[src/rtl/input_debounce_2ch.sv]
// Two-channel input conditioner: a synchroniser chain and a counter-based debounce FSM per
// channel, producing registered clean levels plus one-cycle rise/fall strobes.
module input_debounce_2ch #(
    parameter int unsigned SYNC_STAGES   = 2,
    parameter int unsigned STABLE_CYCLES = 1000000,
    parameter int unsigned CNT_W         = 20
) (
    input  logic clk,
    input  logic rst,
    input  logic in_a,
    input  logic in_b,
    output logic a_clean,
    output logic b_clean,
    output logic a_rise,
    output logic a_fall,
    output logic b_rise,
    output logic b_fall
);

    localparam logic [1:0] ST_LOW     = 2'd0;
    localparam logic [1:0] ST_RISING  = 2'd1;
    localparam logic [1:0] ST_HIGH    = 2'd2;
    localparam logic [1:0] ST_FALLING = 2'd3;

    localparam logic [CNT_W-1:0] CNT_LAST = CNT_W'(STABLE_CYCLES - 1);
    localparam logic [CNT_W-1:0] CNT_ONE  = CNT_W'(1);

    logic [1:0] w_pin;
    logic [1:0] w_clean;
    logic [1:0] w_rise;
    logic [1:0] w_fall;

    assign w_pin = {in_b, in_a};

    for (genvar g = 0; g < 2; g++) begin : g_ch
        logic [SYNC_STAGES-1:0] r_sync;
        logic [1:0]             r_state;
        logic [1:0]             w_state_d;
        logic [CNT_W-1:0]       r_cnt;
        logic [CNT_W-1:0]       w_cnt_d;
        logic                   r_clean;
        logic                   w_clean_d;
        logic                   r_rise;
        logic                   w_rise_d;
        logic                   r_fall;
        logic                   w_fall_d;
        logic                   w_s;

        assign w_s = r_sync[SYNC_STAGES-1];

        always_comb begin
            w_state_d = r_state;
            w_cnt_d   = r_cnt;
            w_clean_d = r_clean;
            w_rise_d  = 1'b0;
            w_fall_d  = 1'b0;
            case (r_state)
                ST_LOW: begin
                    if (w_s) begin
                        w_state_d = ST_RISING;
                        w_cnt_d   = CNT_ONE;
                    end else begin
                        w_cnt_d   = '0;
                    end
                end
                ST_RISING: begin
                    if (!w_s) begin
                        w_state_d = ST_LOW;
                        w_cnt_d   = '0;
                    end else if (r_cnt == CNT_LAST) begin
                        w_state_d = ST_HIGH;
                        w_cnt_d   = '0;
                        w_clean_d = 1'b1;
                        w_rise_d  = 1'b1;
                    end else begin
                        w_cnt_d   = r_cnt + CNT_ONE;
                    end
                end
                ST_HIGH: begin
                    if (!w_s) begin
                        w_state_d = ST_FALLING;
                        w_cnt_d   = CNT_ONE;
                    end else begin
                        w_cnt_d   = '0;
                    end
                end
                ST_FALLING: begin
                    if (w_s) begin
                        w_state_d = ST_HIGH;
                        w_cnt_d   = '0;
                    end else if (r_cnt == CNT_LAST) begin
                        w_state_d = ST_LOW;
                        w_cnt_d   = '0;
                        w_clean_d = 1'b0;
                        w_fall_d  = 1'b1;
                    end else begin
                        w_cnt_d   = r_cnt + CNT_ONE;
                    end
                end
                default: begin
                    w_state_d = ST_LOW;
                    w_cnt_d   = '0;
                    w_clean_d = 1'b0;
                end
            endcase
        end

        always_ff @(posedge clk or posedge rst) begin
            if (rst) begin
                r_sync  <= '0;
                r_state <= ST_LOW;
                r_cnt   <= '0;
                r_clean <= 1'b0;
                r_rise  <= 1'b0;
                r_fall  <= 1'b0;
            end else begin
                r_sync  <= {r_sync[SYNC_STAGES-2:0], w_pin[g]};
                r_state <= w_state_d;
                r_cnt   <= w_cnt_d;
                r_clean <= w_clean_d;
                r_rise  <= w_rise_d;
                r_fall  <= w_fall_d;
            end
        end

        assign w_clean[g] = r_clean;
        assign w_rise[g]  = r_rise;
        assign w_fall[g]  = r_fall;
    end

    assign a_clean = w_clean[0];
    assign b_clean = w_clean[1];
    assign a_rise  = w_rise[0];
    assign b_rise  = w_rise[1];
    assign a_fall  = w_fall[0];
    assign b_fall  = w_fall[1];

endmodule

[config.mk]
export PLATFORM = ihp-sg13g2
export DESIGN_NAME = input_debounce_2ch
export DESIGN_NICKNAME = d
export VERILOG_FILES = /design/src/rtl/input_debounce_2ch.sv
export SDC_FILE = /design/constraint.sdc
export NUM_CORES = 1
export LEC_CHECK = 0
export BUFFER_PORTS_ARGS = -buffer_cell sg13g2_buf_2
export CORE_MARGIN = 24
export CORE_UTILIZATION = 58
export CTS_BUF_LIST = sg13g2_buf_4 sg13g2_buf_8
export DETAILED_ROUTE_END_ITERATION = 10
export PLACE_DENSITY = 0.79
export SLEW_MARGIN = 20
export SYNTH_ARGS = -nofsm -noshare
export SYNTH_HDL_FRONTEND = slang
export SYNTH_SLANG_ARGS = --single-unit
[constraint.sdc]
create_clock -name clk -period 1.9 [get_ports clk]
set_input_delay 0.285 -clock clk [delete_from_list [all_inputs] [get_ports clk]]
set_output_delay 0.285 -clock clk [all_outputs]
set_load 0.01 [all_outputs]
==> summary.md, run 1 <==
| Metric | Value |
|---|---|
| Final worst-path setup slack | 0.453 ns |
| Post-synthesis net count | 239 |
| Maximum clock frequency | 691 MHz |
| Clock Root Buffer | sg13g2_buf_4 |
| # setup viols final | 0 |
| Yosys reg bits | 54 |
| Total inserted antenna cells | 0 |
| Pin count of the biggest net entering global routing | 9 |
| Metal4 wirelength from detailed routing | 70 microns |
| Data arrival time of the worst path | 1.55 ns |
| Synthesized cell area | 4450 sq um |
| Most frequent CP cell | sg13g2_nand4_1 |
| Gate count after technology mapping | 235 |
| Status | completed |
| Register share of total power | 78.1% |
| Number of antenna violations at the first check in global routing | 0 |
| Power density of the placed cells | 418 nW/um^2 |
| Post-route core utilization | 65.2% |
| Die Height | 136 microns |
| DIE WIDTH | 136 microns |
| WP data required | 2.00 ns |
| Via count of the routed design | 1560 |
| Setup repair bufs after CTS | 0 |
| Count of TritonRoute iterations in the first routing pass | 4 |
| Crit path capture type | register |
| Switching Share | 12.8% |
| Routed Metal3 length | 2.11 mm |
| CTS Buf Count | 9 |
| Number of H-tree branching levels | 3 |
| Share of layout cells above drive strength 1 | 9.47% |
| Cts-stage hold buffer count | 0 |
| Slew margin rel. | 84.8% |
| Die outline area | 18400 sq um |
| Startpoint type of the worst setup path | register |
| Combined global-route utilization of all metal layers | 4.60% |
| Drt first-iter violations | 99 |
| Avg WL per Cell | 21.6 microns |
| Number of nets with antenna violations after detailed routing | 0 |
| Worst slew pin tran | 0.380 ns |
| Leak pwr | 0.181 uW |
| Largest stage delay on the critical path | 0.35 ns |
| Combinational fraction of design power | 1.9% |
| Number of placement rows | 22 |
| Max Clock Skew | 0.00648 ns |
| Initial standard-cell utilization of the core | 61.2% |
| Gates resized, CTS repair | 0 |
| List of cells traversed by the critical path | nand4_1, nor3_2, nand4_1, or2_1, a22oi_1 |
| Average instance area after synthesis | 18.9 sq um |
| Setup slack after placement | 0.482 ns |
| Area of the core | 7260 sq um |
| Vias in the first global route | 1569 |
| Family with the most delay on the worst path | simple AND/OR/NAND/NOR gates |
| Fin. max-slew vios | 0 |
| IO Count | 10 |
| Final-layout setup total negative slack | 0 ns |
| Final nets | 268 |
| IR drop worst, VDD | 2.58 mV |
| Routed wire length | 5.69 mm |
| Number of design rule violations left after detail routing | 0 |
| Switch Pwr | 253 uW |
| CTS tree | done |
| Clk slew on worst S/H paths | 0.05 ns |
| Crit path buffers/inverters | 0 |
| Total power after layout | 1980 uW |
| Cell with the largest stage delay on the worst path | sg13g2_nand4_1 |
| Number of max-cap violations | 0 |
| Routability-driven placement congestion ratio | 0.451 |
| Post-route insts no fill | 264 |
| Gr ovfl total | 0 |
| Number of max-fanout violations in the final report | 0 |
| Maximum buffer depth of the clock tree | 2 |
| Cell total after placement | 253 |
| Part of the cycle the worst path needs | 76.2% |
| CP Class | reg -> reg |
| Proportion of power drawn by the clock network | 20.1% |
| Number of vias per cell | 5.91 |
| Global-route wire length before repair | 9.29 mm |
| Worst hold path type | in -> reg |
| Count of warnings emitted by yosys | 1 |
| Sequential share of the synthesized area | 59.5% |
| Metal2 wire length | 3.51 mm |
| Sum of net half-perimeters after detailed placement | 4.29 mm |
| Number of port buffers | 9 |
| Period minus WS final | 1.45 ns |
| Unrepaired setup endpoints after global routing | no |
| Distinct cell type count after synthesis | 21 |
| Internal power contribution | 1730 uW |
| Hold Fails Final Rpt | 0 |
| Area added between synthesis and finish | 6.49% |
| Clock latency on the worst-skew pair | 0.23 ns |
| Highest fanout seen on the critical path | 6 |
| Tapcells | 0 |
| Number of sinks on the clock net | 54 |
power by group through the flow:
| stage | sequential (uW) | combinational (uW) | clock (uW) |
|---|---|---|---|
| global route | 1540 | 42.7 | 446 |
| floorplan | 1570 | 24.2 | 0 |
| CTS | 1540 | 38.0 | 408 |
| finish | 1550 | 37.3 | 397 |
| detailed placement | 1570 | 37.8 | 0 |
| global placement | 1560 | 36.8 | 0 |
registers in the layout (all words and copies together), names as in the netlist:
name and count:
g_ch.r_cnt 40, g_ch.r_state 4, g_ch.r_sync 4, a_clean 1, a_fall 1, a_rise 1, b_clean 1, b_fall 1
b_rise 1
cell type report:
| type | instances | area, sq um |
|---|---|---|
| Multi-Input combinational cell | 166 | 1710 |
| Fill cell | 332 | 2530 |
| Clock buffer | 9 | 131 |
| Timing Repair Buffer | 20 | 161 |
| Clock inverter | 2 | 10.9 |
| Sequential cell | 54 | 2650 |
| Inverter | 13 | 70.8 |
stage by stage:
step                hold WS [ns]  cell area, sq um
floorplan                  0.184              4450
global placement           0.184              4590
detailed placement         0.186              4590
CTS                        0.130              4730
global route               0.108              4730
finish                     0.138              4730
cells in the mapped netlist:
library cell | number | share of area, %
sg13g2_nor4_2 | 3 | 1.5
sg13g2_xnor2_1 | 16 | 5.2
sg13g2_nor3_2 | 2 | 0.73
sg13g2_a21oi_1 | 2 | 0.41
sg13g2_dfrbpq_1 | 54 | 60
sg13g2_o21ai_1 | 3 | 0.61
sg13g2_nand3b_1 | 2 | 0.57
sg13g2_and2_1 | 4 | 0.82
sg13g2_inv_1 | 13 | 1.6
sg13g2_or2_1 | 5 | 1.0
sg13g2_xor2_1 | 24 | 7.8
sg13g2_a22oi_1 | 1 | 0.24
sg13g2_nor2_1 | 40 | 6.5
sg13g2_nor2_2 | 2 | 0.49
sg13g2_nand2b_1 | 6 | 1.2
sg13g2_nand3_1 | 16 | 3.3
sg13g2_buf_1 | 2 | 0.33
sg13g2_nand2_1 | 18 | 2.9
sg13g2_nor4_1 | 4 | 0.98
sg13g2_nor3_1 | 5 | 1.0
sg13g2_nand4_1 | 13 | 3.2
cell families (layout without fill, tap and decap cells):
| kind of cell | after synthesis | count (layout) | synth area share (%) |
|---|---|---|---|
| DFF | 54 | 54 | 59.5 |
| AOI/OAI and AO/OA | 6 | 6 | 1.26 |
| xor gates and xnor gates | 40 | 40 | 13.1 |
| and+or+nand+nor | 120 | 120 | 24.2 |
| buffers and inverters | 15 | 44 | 1.92 |
final timing paths:
check                                             from                     endpoint  slack, ns  cells past startpoint
setup / recovery            g_ch[1].r_cnt[0]$_DFF_PP0_          b_clean$_DFFE_PP0P_       0.45                      5
min in group asynchronous                          rst   g_ch[1].r_cnt[0]$_DFF_PP0_       0.36                      2
hold reg to reg            g_ch[1].r_sync[0]$_DFF_PP0_  g_ch[1].r_sync[1]$_DFF_PP0_       0.20                      0
hold / removal                                    in_b  g_ch[1].r_sync[0]$_DFF_PP0_       0.14                      1
max in group asynchronous                          rst   g_ch[0].r_cnt[9]$_DFF_PP0_       1.02                      4
setup reg to reg            g_ch[1].r_cnt[0]$_DFF_PP0_          b_clean$_DFFE_PP0P_       0.45                      5
per-layer routing:
metal	global-route usage [%]	share of wire (%)	up-vias
Metal5	0	0	-
Metal4	0	1.2	0
Metal3	6.77	37	18
Metal2	12.3	62	664
Metal1	-	-	878
cell usage in the layout, fill, tap and decap left out:
master | netlist | routed
sg13g2_dfrbpq_1 | 54 | 54
sg13g2_nor2_1 | 40 | 40
sg13g2_xor2_1 | 24 | 24
sg13g2_nand2_1 | 18 | 18
sg13g2_nand3_1 | 16 | 16
sg13g2_xnor2_1 | 16 | 16
sg13g2_inv_1 | 13 | 15
sg13g2_nand4_1 | 13 | 13
sg13g2_buf_1 | 2 | 11
sg13g2_buf_4 | 0 | 9
sg13g2_buf_2 | 0 | 9
sg13g2_nand2b_1 | 6 | 6
sg13g2_or2_1 | 5 | 5
sg13g2_nor3_1 | 5 | 5
sg13g2_nor4_1 | 4 | 4
sg13g2_and2_1 | 4 | 4
sg13g2_nor4_2 | 3 | 3
sg13g2_o21ai_1 | 3 | 3
sg13g2_nor3_2 | 2 | 2
sg13g2_nor2_2 | 2 | 2
sg13g2_a21oi_1 | 2 | 2
sg13g2_nand3b_1 | 2 | 2
sg13g2_a22oi_1 | 1 | 1
Power figures use the tool's default switching activity.
==> run 2: changes to the inputs <==
Settings changed: CORE_UTILIZATION 58 to 55.
Clock period 1.9 ns to 1.3 ns, I/O delays scaled along.
==> summary.md, run 2 (synthesis results as in run 1) <==
| Metric | Value |
|---|---|
| Fin. max-slew vios | 0 |
| Worst hold path type | in -> reg |
| Drt first-iter violations | 138 |
| Proportion of power drawn by the clock network | 20.0% |
| Sum of net half-perimeters after detailed placement | 4.38 mm |
| Global-route wire length before repair | 9.19 mm |
| Setup slack after placement | 0.0276 ns |
| CTS tree | done |
| Metal2 track demand over resource in global routing | 11.4% |
| Via count of the routed design | 1632 |
| Number of placement rows | 23 |
| Clk slew on worst S/H paths | 0.05 ns |
| Power density of the placed cells | 589 nW/um^2 |
| Max FFs per register | 40 |
| Period minus WS final | 1.24 ns |
| Initial standard-cell utilization of the core | 57.0% |
| Number of fillers in the final layout | 405 |
| Number of port buffers | 9 |
| Largest registers | g_ch.r_cnt x40, g_ch.r_state x4, g_ch.r_sync x4 |
| Crit path capture type | register |
| Die outline area | 19000 sq um |
| Routed wire length | 5.85 mm |
| Die Height | 138 microns |
| CP Class | reg -> reg |
| Pin count of the biggest net entering global routing | 9 |
| Gr ovfl total | 0 |
| Startpoint type of the worst setup path | register |
| Clock Root Buffer | sg13g2_buf_4 |
| Routability-driven placement congestion ratio | 0.470 |
| Most frequent standard cell in the layout excluding fill and tap cells | sg13g2_dfrbpq_1 |
| Total inserted antenna cells | 0 |
| Clock latency on the worst-skew pair | 0.23 ns |
| Maximum clock frequency | 805 MHz |
| GRT Metal4 Usage | 0% |
| Final-layout setup total negative slack | 0 ns |
| Number of nets with antenna violations after detailed routing | 0 |
| Max Clock Skew | 0.00587 ns |
| Switching Share | 12.8% |
| Metal3 GRT Util | 6.12% |
| Number of max-fanout violations in the final report | 0 |
| Number of antenna violations at the first check in global routing | 0 |
| # setup viols final | 0 |
| Internal power contribution | 2530 uW |
| Combinational fraction of design power | 2.1% |
| Tapcells | 0 |
| Highest fanout seen on the critical path | 6 |
| Largest register by flop count | g_ch.r_cnt |
| Cts-stage hold buffer count | 0 |
| Hold Fails Final Rpt | 0 |
| IO Count | 10 |
| WP data required | 1.42 ns |
| Number of sinks on the clock net | 54 |
| Most Crowded Layer GR | Metal2 |
| Slew margin rel. | 87.8% |
| Area added between synthesis and finish | 10.7% |
| IR drop worst, VDD | 5.72 mV |
| Count of TritonRoute iterations in the first routing pass | 4 |
| DIE WIDTH | 138 microns |
| Part of the cycle the worst path needs | 95.5% |
| Register share of total power | 77.9% |
| Vias in the first global route | 1623 |
| Leak pwr | 0.199 uW |
| Area of the core | 7800 sq um |
| Number of design rule violations left after detail routing | 0 |
| Final nets | 289 |
| Avg WL per Cell | 20.5 microns |
| Status | completed |
| Hold_ws | 0.0463 ns |
| Top library cells by usage in the layout, fill and taps aside | sg13g2_dfrbpq_1, sg13g2_nor2_1, sg13g2_xor2_1, sg13g2_buf_1, sg13g2_nand2_1 |
| Share of layout cells above drive strength 1 | 12.3% |
| Number of max-cap violations | 0 |
| Final worst-path setup slack | 0.0582 ns |
| Number of vias per cell | 5.73 |
| Switch Pwr | 371 uW |
| CTS Buf Count | 9 |
| Maximum buffer depth of the clock tree | 2 |
| Data arrival time of the worst path | 1.36 ns |
| Number of H-tree branching levels | 3 |
| Worst slew pin tran | 0.306 ns |
| Combined global-route utilization of all metal layers | 4.23% |
## run 2: layer usage
metal / routed length (microns) / part of all wire (%)
Metal5: 27 / 0.46
Metal4: 87 / 1.5
Metal3: 2180 / 37
Metal2: 3550 / 61
## run 2: final timing paths
path	cells past startpoint	slack, ns	endpoint	start
worst min register to register	0	0.20	g_ch[1].r_sync[1]$_DFF_PP0_	g_ch[1].r_sync[0]$_DFF_PP0_
worst min-delay path	1	0.05	g_ch[1].r_sync[0]$_DFF_PP0_	in_b
min in group asynchronous	2	0.21	g_ch[1].r_cnt[2]$_DFF_PP0_	rst
worst max register to register	8	0.06	a_clean$_DFFE_PP0P_	g_ch[0].r_cnt[1]$_DFF_PP0_
worst max-delay path	8	0.06	a_clean$_DFFE_PP0P_	g_ch[0].r_cnt[1]$_DFF_PP0_
max in group asynchronous	4	0.73	g_ch[1].r_cnt[13]$_DFF_PP0_	rst
## run 2: repair_timing
| action | in CTS | in global routing |
|---|---|---|
| setup buffers | 0 | 8 |
| gates resized for setup | 0 | 1 |
| endpoints found under the setup margin | 0 | 22 |
## run 2: worst max-delay path, stage by stage, from the launching register on
cell and delay, ns:
sg13g2_dfrbpq_1 0.22, sg13g2_nand4_1 0.13, sg13g2_buf_4 0.11, sg13g2_buf_1 0.09, sg13g2_nor2_2 0.13, sg13g2_nand4_1 0.15, sg13g2_buf_2 0.13, sg13g2_nor3_2 0.07
sg13g2_nand3b_1 0.08
## run 2: per-stage QoR
step	area, sq um	power (uW)	cells	utilization, %
after CTS	4840	2920	277	62.0
after global routing	4920	2990	285	63.0
after floorplan	4450	2320	235	-
after detailed placement	4700	2350	266	60.2
after global placement	4700	2350	266	60.2
final	4920	2900	285	63.0
## run 2: area by class of cell
| type | instances | area [sq um] | area share, % |
|---|---|---|---|
| multi-input cells | 166 | 1730 | 35.1 |
| inverters | 13 | 72.6 | 1.48 |
| clock inverters | 2 | 10.9 | 0.221 |
| repair buffers | 41 | 334 | 6.79 |
| flip-flops and latches | 54 | 2650 | 53.8 |
| clock buffers | 9 | 131 | 2.66 |
## run 2: power by group through the flow
stage	clock network, uW	registers [uW]	logic [uW]
6_report	580	2260	61.1
3_3_place_gp	0	2290	60.6
5_1_grt	665	2250	68.8
3_5_place_dp	0	2290	61.8
4_1_cts	600	2260	62.7
2_1_floorplan	0	2290	35.4
==> run 3: changes to the inputs <==
Settings changed: RECOVER_POWER set to 50.
==> summary.md, run 3 (synthesis results as in run 1) <==
| Metric | Value |
|---|---|
| Status | completed |
| End point of the most critical hold path | g_ch[1].r_sync[0]$_DFF_PP0_ |
| Placed Instance Area | 4700 sq um |
| Die outline area | 19000 sq um |
| Clk slew on worst S/H paths | 0.05 ns |
| Final worst-path setup slack | 0.0572 ns |
| Slew margin rel. | 87.8% |
| Power density of the placed cells | 590 nW/um^2 |
| Part of the cycle the worst path needs | 95.6% |
| Highest fanout seen on the critical path | 6 |
| Number of max-fanout violations in the final report | 0 |
| Routed wire length | 5.85 mm |
| Crit path buffers/inverters | 3 |
| Gr ovfl total | 0 |
| Pin count of the biggest net entering global routing | 9 |
| # setup viols final | 0 |
| Startpoint type of the worst setup path | register |
| IR drop worst, VDD | 5.07 mV |
| Hold_ws | 0.0447 ns |
| CTS tree | done |
| Setup slack after placement | 0.0276 ns |
| Register share of total power | 77.9% |
| Seq. cell area | 2650 sq um |
| Number of nets with antenna violations after detailed routing | 0 |
| DIE WIDTH | 138 microns |
| Sum of net half-perimeters after detailed placement | 4.38 mm |
| Combined area of the multi-input logic cells | 1730 sq um |
| Switching Share | 12.9% |
| Largest stage delay on the critical path | 0.22 ns |
| Number of port buffers | 9 |
| Largest registers | g_ch.r_cnt x40, g_ch.r_state x4, g_ch.r_sync x4 |
| Min-Delay Startpoint | in_b |
| Number of sinks on the clock net | 54 |
| Drt first-iter violations | 119 |
| Top library cells by usage in the layout, fill and taps aside | sg13g2_dfrbpq_1, sg13g2_nor2_1, sg13g2_buf_1, sg13g2_xor2_1, sg13g2_nand2_1 |
| Most frequent standard cell in the layout excluding fill and tap cells | sg13g2_dfrbpq_1 |
| Final-layout setup total negative slack | 0 ns |
| Register-to-register setup slack | 0.06 ns |
| Max FFs per register | 40 |
| Hold Fails Final Rpt | 0 |
| Max Clock Skew | 0.00587 ns |
| Most frequent CP cell | sg13g2_nand4_1 |
| Largest register by flop count | g_ch.r_cnt |
| Family with the most delay on the worst path | simple AND/OR/NAND/NOR gates |
| Initial standard-cell utilization of the core | 57.0% |
| Data arrival time of the worst path | 1.36 ns |
| CTS Buf Count | 9 |
| Die Height | 138 microns |
| Clock latency on the worst-skew pair | 0.23 ns |
| Fin area | 4910 sq um |
| Number of antenna violations at the first check in global routing | 0 |
| Critical register-to-register path startpoint | g_ch[0].r_cnt[1]$_DFF_PP0_ |
| Crit path capture type | register |
| Area added between synthesis and finish | 10.4% |
| Maximum buffer depth of the clock tree | 2 |
| List of cells traversed by the critical path | nand4_1, buf_4, buf_1, nor2_2, nand4_1, buf_2, nor3_2, nand3b_1 |
| Number of vias per cell | 5.73 |
| Global-route wire length before repair | 9.19 mm |
| Switch Pwr | 373 uW |
| Fin. max-slew vios | 0 |
| Number of max-cap violations | 0 |
| Routability-driven placement congestion ratio | 0.470 |
| Cell total after placement | 266 |
| Proportion of power drawn by the clock network | 20.1% |
| Leak pwr | 0.198 uW |
| Area of the core | 7800 sq um |
| Period minus WS final | 1.24 ns |
| CP Class | reg -> reg |
| Crit path launch | g_ch[0].r_cnt[1]$_DFF_PP0_ |
| Number of placement rows | 23 |
| Number of design rule violations left after detail routing | 0 |
| Maximum clock frequency | 805 MHz |
| Worst Hold Path Cells | 1 |
| Number of fillers in the final layout | 407 |
| Via count of the routed design | 1634 |
| Post-route insts no fill | 285 |
| Final nets | 289 |
| WP data required | 1.42 ns |
| Number of H-tree branching levels | 3 |
| Clock Root Buffer | sg13g2_buf_4 |
| Combined global-route utilization of all metal layers | 4.23% |
| Vias in the first global route | 1623 |
| Worst reg2reg endpoint | a_clean$_DFFE_PP0P_ |
| Worst slew pin tran | 0.306 ns |
| Internal power contribution | 2530 uW |
| Total inserted antenna cells | 0 |
| Worst hold path type | in -> reg |
| Share of layout cells above drive strength 1 | 10.5% |
| Worst-case reg-to-reg path depth | 8 |
| Tapcells | 0 |
| Combinational fraction of design power | 2.0% |
| Count of TritonRoute iterations in the first routing pass | 4 |
| IO Count | 10 |
| Cell with the largest stage delay on the worst path | sg13g2_dfrbpq_1 |
| Avg WL per Cell | 20.5 microns |
-- run 3: changes by cell type in the layout (fill, tap and decap cells not counted) --
cell	change
sg13g2_inv_2	-1
sg13g2_buf_2	-4
sg13g2_buf_1	+4
sg13g2_inv_1	+1
-- run 3: cell type report --
type | count | share of cell area, %
Clock inverter | 2 | 0.222
Multi-Input combinational cell | 166 | 35.1
Sequential cell | 54 | 53.9
Timing Repair Buffer | 41 | 6.65
Inverter | 13 | 1.44
Clock buffer | 9 | 2.66
-- run 3: what timing repair did --
| action | 4_1_cts | 5_1_grt |
|---|---|---|
| hold buffers | 0 | 0 |
| endpoints found under the hold margin | 0 | 0 |
| setup buffers | 0 | 8 |
| gates resized for setup | 0 | 1 |
| setup endpoints to repair | 0 | 22 |
-- run 3: power groups by stage --
stage	Combinational [uW]	Sequential (uW)	Clock (uW)
floorplan	35.4	2290	0
global placement	60.6	2290	0
detailed placement	61.8	2290	0
CTS	62.7	2260	600
global route	67.1	2250	665
finish	59.2	2260	583
-- run 3: per-stage QoR --
step / total power, uW / utilization [%]
floorplan: 2320 / -
global placement: 2350 / 60.2
detailed placement: 2350 / 60.2
CTS: 2920 / 62.0
global route: 2980 / 62.9
finish: 2900 / 62.9
-- run 3: layer usage --
layer / global-route usage [%] / routed length, microns / vias up
Metal4: 0 / 63 / 4
Metal3: 6.12 / 2190 / 18
Metal5: 0 / 28 / -
Metal1: - / - / 927
Metal2: 11.4 / 3570 / 685
-- run 3: worst max-delay path by stage --
| stage | cells after the start | slack (ns) | end |
|---|---|---|---|
| after floorplan | 5 | 0.05 | g_ch[1].r_cnt[18]$_DFF_PP0_ |
| after global placement | 5 | 0.06 | g_ch[1].r_cnt[18]$_DFF_PP0_ |
| after detailed placement | 5 | 0.03 | g_ch[0].r_cnt[19]$_DFF_PP0_ |
| after CTS | 5 | 0.01 | g_ch[0].r_cnt[19]$_DFF_PP0_ |
| after global routing | 8 | -0.04 | a_clean$_DFFE_PP0P_ |
| final | 8 | 0.06 | a_clean$_DFFE_PP0P_ |
